===== src/rtl/pipe_hazard_ctrl.sv =====
// pipe_hazard_ctrl: hazard and forwarding controller for a 5-stage pipeline.
// - Generates the forwarding selects for both EX operand muxes. Operand B is
//   selected before the RD2/IMM ALU-source mux.
// - Detects load-use hazards. On a hazard it stalls PC and IF/ID and injects
//   an ID/EX bubble.
// - Flushes wrong-path instructions on a taken branch.
// - Sequences multicycle EX ops (mul/div) with a RUN/MC_BUSY latency FSM.
// Optional feature: define HAZARD_PERF_CNT_EN to add the saturating
// stall_cycles and flush_count performance counters and their ports.
module pipe_hazard_ctrl #(
  parameter int REG_ADDR_W = 5,
  parameter int MULTI_LAT  = 4
) (
  input  logic                  clk,
  input  logic                  rst_n,
  input  logic [REG_ADDR_W-1:0] id_rs1,
  input  logic [REG_ADDR_W-1:0] id_rs2,
  input  logic [REG_ADDR_W-1:0] ex_rs1,
  input  logic [REG_ADDR_W-1:0] ex_rs2,
  input  logic [REG_ADDR_W-1:0] ex_rd,
  input  logic                  ex_mem_read,
  input  logic                  ex_multi_start,
  input  logic [REG_ADDR_W-1:0] mem_rd,
  input  logic                  mem_reg_write,
  input  logic [REG_ADDR_W-1:0] wb_rd,
  input  logic                  wb_reg_write,
  input  logic                  branch_taken,
  output logic                  pc_stall,
  output logic                  if_id_stall,
  output logic                  id_ex_bubble,
  output logic                  if_id_flush,
  output logic                  ex_hold,
  output logic                  mc_done,
  output logic [1:0]            fwd_a_sel,
  output logic [1:0]            fwd_b_sel
`ifdef HAZARD_PERF_CNT_EN
  ,
  output logic [31:0]           stall_cycles,
  output logic [31:0]           flush_count
`endif
);

  // A counter of clog2(MULTI_LAT) bits is just wide enough to hold MULTI_LAT-1.
  localparam int CNT_W = (MULTI_LAT > 2) ? $clog2(MULTI_LAT) : 1;
  localparam logic [CNT_W-1:0] CNT_LOAD = CNT_W'(MULTI_LAT - 1);
  localparam logic [CNT_W-1:0] CNT_ONE  = CNT_W'(1);
  localparam logic [CNT_W-1:0] CNT_ZERO = '0;

  localparam logic [1:0] SEL_RF  = 2'b00;
  localparam logic [1:0] SEL_WB  = 2'b01;
  localparam logic [1:0] SEL_MEM = 2'b10;

  typedef enum logic {
    RUN     = 1'b0,
    MC_BUSY = 1'b1
  } state_e;

  state_e           state_q, state_d;
  logic [CNT_W-1:0] cnt_q, cnt_d;

  logic             load_use;
  logic [1:0]       fwd_a_raw;
  logic [1:0]       fwd_b_raw;

  // Forwarding priority: the youngest producer (MEM) beats WB; x0 never forwards.
  function automatic logic [1:0] fwd_select(
    input logic [REG_ADDR_W-1:0] src,
    input logic [REG_ADDR_W-1:0] m_rd,
    input logic                  m_we,
    input logic [REG_ADDR_W-1:0] w_rd,
    input logic                  w_we
  );
    logic [1:0] sel;
    sel = SEL_RF;
    if (m_we && (m_rd != '0) && (m_rd == src)) begin
      sel = SEL_MEM;
    end else if (w_we && (w_rd != '0) && (w_rd == src)) begin
      sel = SEL_WB;
    end
    return sel;
  endfunction

`ifdef HAZARD_PERF_CNT_EN
  // Increment that sticks at all-ones instead of wrapping.
  function automatic logic [31:0] sat_inc(input logic [31:0] val);
    logic [31:0] res;
    res = val;
    if (val != 32'hFFFF_FFFF) begin
      res = val + 32'd1;
    end
    return res;
  endfunction
`endif

  // Forwarding selects and the load-use condition are pure decode of the pipe registers.
  always_comb begin
    fwd_a_raw = fwd_select(ex_rs1, mem_rd, mem_reg_write, wb_rd, wb_reg_write);
    fwd_b_raw = fwd_select(ex_rs2, mem_rd, mem_reg_write, wb_rd, wb_reg_write);
    load_use  = ex_mem_read && (ex_rd != '0) &&
                ((ex_rd == id_rs1) || (ex_rd == id_rs2));
  end

  // State and latency counter; reset aborts any multicycle op in flight.
  always_ff @(posedge clk or negedge rst_n) begin
    if (!rst_n) begin
      state_q <= RUN;
      cnt_q   <= CNT_ZERO;
    end else begin
      state_q <= state_d;
      cnt_q   <= cnt_d;
    end
  end

  // Next-state and Mealy outputs; everything is forced low while reset is asserted.
  always_comb begin
    state_d      = state_q;
    cnt_d        = cnt_q;
    pc_stall     = 1'b0;
    if_id_stall  = 1'b0;
    id_ex_bubble = 1'b0;
    if_id_flush  = 1'b0;
    ex_hold      = 1'b0;
    mc_done      = 1'b0;
    fwd_a_sel    = SEL_RF;
    fwd_b_sel    = SEL_RF;

    if (rst_n) begin
      // Forwarding stays live in both states, including while EX is held.
      fwd_a_sel = fwd_a_raw;
      fwd_b_sel = fwd_b_raw;

      unique case (state_q)
        RUN: begin
          if (ex_multi_start) begin
            // Multicycle entry outranks branch and load-use in the same cycle.
            pc_stall    = 1'b1;
            if_id_stall = 1'b1;
            ex_hold     = 1'b1;
            cnt_d       = CNT_LOAD;
            state_d     = MC_BUSY;
          end else if (branch_taken) begin
            // A taken branch wins over load-use so the PC can load the target.
            if_id_flush  = 1'b1;
            id_ex_bubble = 1'b1;
          end else if (load_use) begin
            pc_stall     = 1'b1;
            if_id_stall  = 1'b1;
            id_ex_bubble = 1'b1;
          end
        end

        MC_BUSY: begin
          pc_stall    = 1'b1;
          if_id_stall = 1'b1;
          ex_hold     = 1'b1;
          if (cnt_q != CNT_ZERO) begin
            cnt_d = cnt_q - CNT_ONE;
          end
          if (cnt_q == CNT_ONE) begin
            // Final cycle: result is valid, EX is released, back to RUN.
            mc_done = 1'b1;
            ex_hold = 1'b0;
            state_d = RUN;
          end
        end

        default: begin
          state_d = RUN;
          cnt_d   = CNT_ZERO;
        end
      endcase
    end
  end

`ifdef HAZARD_PERF_CNT_EN
  // Saturating counts of stall cycles and flush cycles.
  always_ff @(posedge clk or negedge rst_n) begin
    if (!rst_n) begin
      stall_cycles <= 32'd0;
      flush_count  <= 32'd0;
    end else begin
      if (pc_stall) begin
        stall_cycles <= sat_inc(stall_cycles);
      end
      if (if_id_flush) begin
        flush_count <= sat_inc(flush_count);
      end
    end
  end
`endif

endmodule

===== config.mk =====
export PLATFORM = asap7
export DESIGN_NAME = pipe_hazard_ctrl
export DESIGN_NICKNAME = d
export VERILOG_FILES = /design/src/rtl/pipe_hazard_ctrl.sv
export SDC_FILE = /design/constraint.sdc
export NUM_CORES = 1
export LEC_CHECK = 0
export BUFFER_PORTS_ARGS = -buffer_cell BUFx2_ASAP7_75t_R
export CAP_MARGIN = 10
export CORE_ASPECT_RATIO = 0.8
export CORE_MARGIN = 1.2
export CORE_UTILIZATION = 30
export CORNER = WC
export CTS_CLUSTER_SIZE = 30
export DETAILED_ROUTE_END_ITERATION = 6
export PLACE_DENSITY = 0.67
export SETUP_SLACK_MARGIN = 30.0
export SYNTH_ARGS = -nofsm -noshare
export SYNTH_HDL_FRONTEND = slang
export SYNTH_SLANG_ARGS = --single-unit

===== constraint.sdc =====
# times in ps, capacitances in fF
create_clock -name clk -period 650 [get_ports clk]
set_input_delay 97.5 -clock clk [delete_from_list [all_inputs] [get_ports clk]]
set_output_delay 97.5 -clock clk [all_outputs]
set_load 10 [all_outputs]

==> results.toml, run 1 <==
[setup_path]
cp-end-kind = "primary output"
startpoint_type = "primary input"
crit_top_cell = "BUFx2"
path_class = "primary input to primary output"
rr_worst_depth = 4
worstPathArrival_ps = 373
r2r_end = "state_q$_DFFE_PN0P_"
reg2reg_from = "state_q$_DFFE_PN0P_"
slowest_delay_ps = 65
cp.required_ps = 553
critPathSlowestCell = "OR4x1"
critical_path.max_fanout = 4
r2r_setup_slack_ps = 370
path_cells = "BUFx2 > OR4x1 > OA21x2 > NAND2x1 > AND4x2 > BUFx2"

[detailed_routing]
drt-initial-drc-count = 27
via_per_inst = 5.77
first_pass_iters = 2
wl_um = 278
avgRoutedWirePerCell_um = 1.66
postRouteAntennaNets = 0
drc = 0
vias = 963

[floorplanning]
pin_count = 52
dieHeight_um = 7.53
die_w_um = 8.82
rows = 18
coreArea_um2 = 31.0
initial_core_util_pct = 31.9
die_area_um2 = 66.4

[grt]
grt_pass1_wl_um = 442
use_m2_pct = 9.14
first_global_vias = 1059
grt_max_degree = 13
grt_use_m4_pct = 2.60
m3_usage_pct = 9.74
grtUsageTotal_pct = 5.19
gr-total-overflow = 0
grt.busiest_layer = "M3"

[synthesis]
synth_cell_types = 21
netlist.area_leader.share_pct = 32.4
synth.most_common_cell = "XNOR2x2"
synth_area_leader_cell = "XNOR2x2"
synthTopCellsByCount = "XNOR2x2 (20), XOR2x2 (10), INVx1 (6), OA21x2 (5)"
yosys_warnings = 1
synthFlopType = "DFFASRHQNx1"
syn_area_um2 = 9.89
synth_area_leaders = "XNOR2x2 (32%), XOR2x2 (16%), DFFASRHQNx1 (12%)"
synth-async-reset-ratio_pct = 100
ys_ff_latch = 3
syn-mean-instance-area_um2 = 0.130
yosysSeqAreaShare_pct = 11.5
netlist_instances = 76

[clock_network]
postCtsHoldBufs = 0
cts_tree = "built"
htree_levels = 1
cts_buffers = 3
clockBufferDepth = 2
clock-sinks = 3
clkLatencyLatePin_ps = 50
cts_resized = 0
clk_pin_slew_ps = 15
cts_root_buf = "BUFx2"
cts_setup_buffers = 0

[power_and_ir_drop]
powerDensity_nw_per_um2 = 2980
power_uw = 44.2
p_leak_nw = 158
vdd_drop_max_uv = 565

[sta]
rsz0062_at_grt = "false"
fin_ws_ps = 180
fin_skew_ps = 2.79
fmax_mhz = 2130
slew_viol_final = 0
hold_viol = 0
finalCritPeriodShare_pct = 72.4
finalSetupViolCount = 0
fin_crit_ps = 470
worstMarginPinSlew_ps = 82.7
slew_headroom_pct = 74.2
whs_ps = 48.9
setup_tns_ps = 0

[layout]
fin_area_um2 = 14.9
utilization_pct = 48.0
fin_nets = 174
area_growth_pct = 50.4
final_layout_size_suffix_gt1_share_pct = 73.3
fin_cells = 167
antenna_cells = 0
fill_cells = 174

[placement]
place_inst = 163
numPortBuffers = 51
place_area_um2 = 14.6
finalWeightedCongestion = 0.524
place_ws_ps = 183
hpwlAfterDp_um = 255

[hold_path]
hold_class = "primary input to async pin"

[flow_run]
max_cap_viol_count = 0

[outcome]
status = "completed"
## worst max-delay path by stage
stage | from | to | slack (ps)
CTS | mem_rd[1] | fwd_a_sel[0] | 181
finish | mem_rd[1] | fwd_a_sel[0] | 180
detailed placement | mem_rd[1] | fwd_a_sel[0] | 183
global placement | mem_rd[1] | fwd_a_sel[0] | 185
global route | mem_rd[1] | fwd_b_sel[0] | 174
floorplan | id_rs2[3] | pc_stall | 178
## power breakdown
| part | leakage [nW] | switching, mW | internal [mW] |
|---|---|---|---|
| logic | 147 | 0.0131 | 0.0148 |
| clock network | 3.77 | 0.00216 | 0.00477 |
| registers | 7.28 | 0.00219 | 0.00699 |
| total | 158 | 0.0175 | 0.0266 |
## per-layer routing
layer / wire length, um / up-vias
M7: 0 / -
M6: 0 / 0
M5: 45 / 0
M4: 21 / 40
M3: 120 / 72
M2: 92 / 476
M1: - / 375
## layout by cell type (no fill, tap or decap), drive strengths merged
cell       instances
OR4                1
AND4               6
XNOR2             20
BUF               55
DFFASRHQN          3
OR3                1
OA22               1
TIEHI              3
OA21               5
AND5               3
OR5                4
NAND2              4
XOR2              10
NOR2               1
AND3               3
AO21               4
INV                6
AND2               1
## critical path: cells and delay by family
| family | cells | cell delay, ps |
|---|---|---|
| simple gates | 3 | 137 |
| buf+inv | 2 | 89 |
| compound gates | 1 | 49 |
## sequential cells by signal, indices dropped and copies added, names as in the netlist
signal	count
cnt_q	2
state_q	1
## area by class of cell
| type | count | area, um^2 | area share [%] |
|---|---|---|---|
| tie | 3 | 0.131 | 0.882 |
| multi-input combinational | 64 | 8.28 | 55.7 |
| tap | 36 | 1.05 | 7.06 |
| clock buffer | 4 | 0.292 | 1.96 |
| sequential | 3 | 1.14 | 7.65 |
| timing repair buffer | 51 | 3.72 | 25.0 |
| inverter | 6 | 0.262 | 1.76 |
## kinds of logic (layout without fill, tap and decap cells)
family,after synthesis,in the layout,synth area share [%]
AND/OR/NAND/NOR,24,24,24.6
AO/OA/AOI/OAI,10,10,10.5
flip-flops,3,3,11.5
XOR/XNOR,30,30,48.7
other,1,3,0.442
buffers and inverters,8,61,4.28
Note: power is estimated with default switching activity, not from simulation.
==> run 2: changes to the inputs <==
--- a/config.mk
+++ b/config.mk
@@ -13,7 +13,7 @@
 export CORNER = WC
 export CTS_CLUSTER_SIZE = 30
 export DETAILED_ROUTE_END_ITERATION = 6
-export PLACE_DENSITY = 0.67
+export PLACE_DENSITY = 0.7
 export SETUP_SLACK_MARGIN = 30.0
 export SYNTH_ARGS = -nofsm -noshare
 export SYNTH_HDL_FRONTEND = slang
==> constraint.sdc (replaced) <==
# times in ps, capacitances in fF
create_clock -name clk -period 430 [get_ports clk]
set_input_delay 64.5 -clock clk [delete_from_list [all_inputs] [get_ports clk]]
set_output_delay 64.5 -clock clk [all_outputs]
set_load 10 [all_outputs]
==> run 2 against run 1 <==
Against the previous run: sequential power grew 46%; flip-flop and latch count stayed put; via count shrank 7.3%; wire length fell by 4.7%; global-route usage fell by 0.26 points; clock-buffer cell count is the same; register-to-register slack got worse by 210 ps; setup slack got worse by 140 ps; critical path depth unchanged; critical path type unchanged; largest power group unchanged; highest routed layer unchanged.
==> results.toml, run 2 (same netlist as run 1, synthesis figures left out) <==
[placement]
hpwlAfterDp_um = 250
numPortBuffers = 51
finalWeightedCongestion = 0.479
place_area_um2 = 14.7
place_inst = 164

[clock_network]
clk_pin_slew_ps = 14
htree_levels = 1
clockBufferDepth = 2
cts_buffers = 3
clock-sinks = 3
cts_tree = "built"
cts_root_buf = "BUFx2"
clkLatencyLatePin_ps = 50
postCtsHoldBufs = 0

[detailed_routing]
drt-initial-drc-count = 4
wl_um = 265
vias = 893
via_per_inst = 5.28
postRouteAntennaNets = 0
drc = 0
avgRoutedWirePerCell_um = 1.57
first_pass_iters = 2

[power_and_ir_drop]
powerDensity_nw_per_um2 = 4480
vdd_drop_max_uv = 832
p_leak_nw = 163

[layout]
utilization_pct = 48.7
largest_register_ffs = 2
fin_area_um2 = 15.1
largest-register = "cnt_q"
final_cell_mix = "BUFx2 (53), XNOR2x2 (20), XOR2x2 (10), INVx1 (6), OA21x2 (5)"
final_layout_size_suffix_gt1_share_pct = 73.7
reg_top3 = "cnt_q x2, state_q x1"
final_common_cell = "BUFx2"
fin_nets = 176
antenna_cells = 0
area_growth_pct = 52.5
fin_cells = 169

[floorplanning]
dieHeight_um = 7.53
coreArea_um2 = 31.0
initial_core_util_pct = 31.9
die_w_um = 8.82
rows = 18
die_area_um2 = 66.4
pin_count = 52

[sta]
slew_headroom_pct = 74.2
finalCritPeriodShare_pct = 90.8
slew_viol_final = 0
worstMarginPinSlew_ps = 82.5
rsz0062_at_grt = "false"
finalSetupViolCount = 0
fmax_mhz = 2560
fin_crit_ps = 390
whs_ps = 44.3
hold_viol = 0
setup_tns_ps = 0
fin_skew_ps = 1.83

[setup_path]
rr_worst_depth = 4
worstPathArrival_ps = 326
r2r_setup_slack_ps = 162
reg2reg_from = "state_q$_DFFE_PN0P_"
path_class = "primary input to primary output"
r2r_end = "state_q$_DFFE_PN0P_"
critical_path.max_fanout = 3
cp.required_ps = 366
startpoint_type = "primary input"
cp-end-kind = "primary output"

[grt]
grt_pass1_wl_um = 417
gr-total-overflow = 0
grtUsageTotal_pct = 4.93
first_global_vias = 984
grt_max_degree = 12

[hold_path]
hold_class = "primary input to async pin"

[flow_run]
max_cap_viol_count = 0

[outcome]
status = "completed"
## run 2: changes by cell type in the layout (fill, tap and decap cells not counted), sizes merged
cell | before | now
BUF | 55 | 57
## run 2: power breakdown
part	switching, mW	internal (mW)
registers	0.00285	0.0106
clock network	0.00325	0.00721
logic	0.0202	0.0233
total	0.0263	0.0411
## run 2: layout make-up
class / instances / area [um^2]
Fill cell: 170 / 15.9
Multi-Input combinational cell: 64 / 8.28
Tie cell: 3 / 0.131
Tap cell: 36 / 1.05
Clock buffer: 4 / 0.292
Inverter: 6 / 0.262
Timing Repair Buffer: 53 / 3.92
Sequential cell: 3 / 1.14
## run 2: what timing repair did
item,4_1_cts,5_1_grt
setup endpoints to repair,0,5
setup buffers,0,1
resized for setup,0,4
## run 2: worst max path at each step
stage	to	from	slack, ps
2_1_floorplan	pc_stall	id_rs2[3]	36
3_3_place_gp	fwd_a_sel[0]	mem_rd[1]	35
3_5_place_dp	if_id_stall	ex_rd[3]	34
4_1_cts	fwd_b_sel[0]	mem_rd[1]	33
5_1_grt	id_ex_bubble	ex_rd[3]	32
6_report	id_ex_bubble	ex_rd[3]	40
## run 2: routing by layer
metal,global-route usage (%),up-vias,wire (um)
M2,9.18,425,94
M4,1.86,29,26
M6,0,0,0
M5,4.73,0,38
M3,8.79,60,105
M1,-,379,-
M7,0,-,0
## run 2: critical path, cell delays in order
cell and delay [ps]:
BUFx2 29, XOR2x2 41, OR5x1 76, NAND2x1 26, AO21x2 32, BUFx2 56
## run 2: stage by stage
step                power (mW)  setup WS [ps]
finish                  0.0675           39.6
global placement        0.0557           35.4
floorplan               0.0454           35.7
CTS                     0.0669           33.3
global route            0.0706           32.3
detailed placement      0.0563           33.7
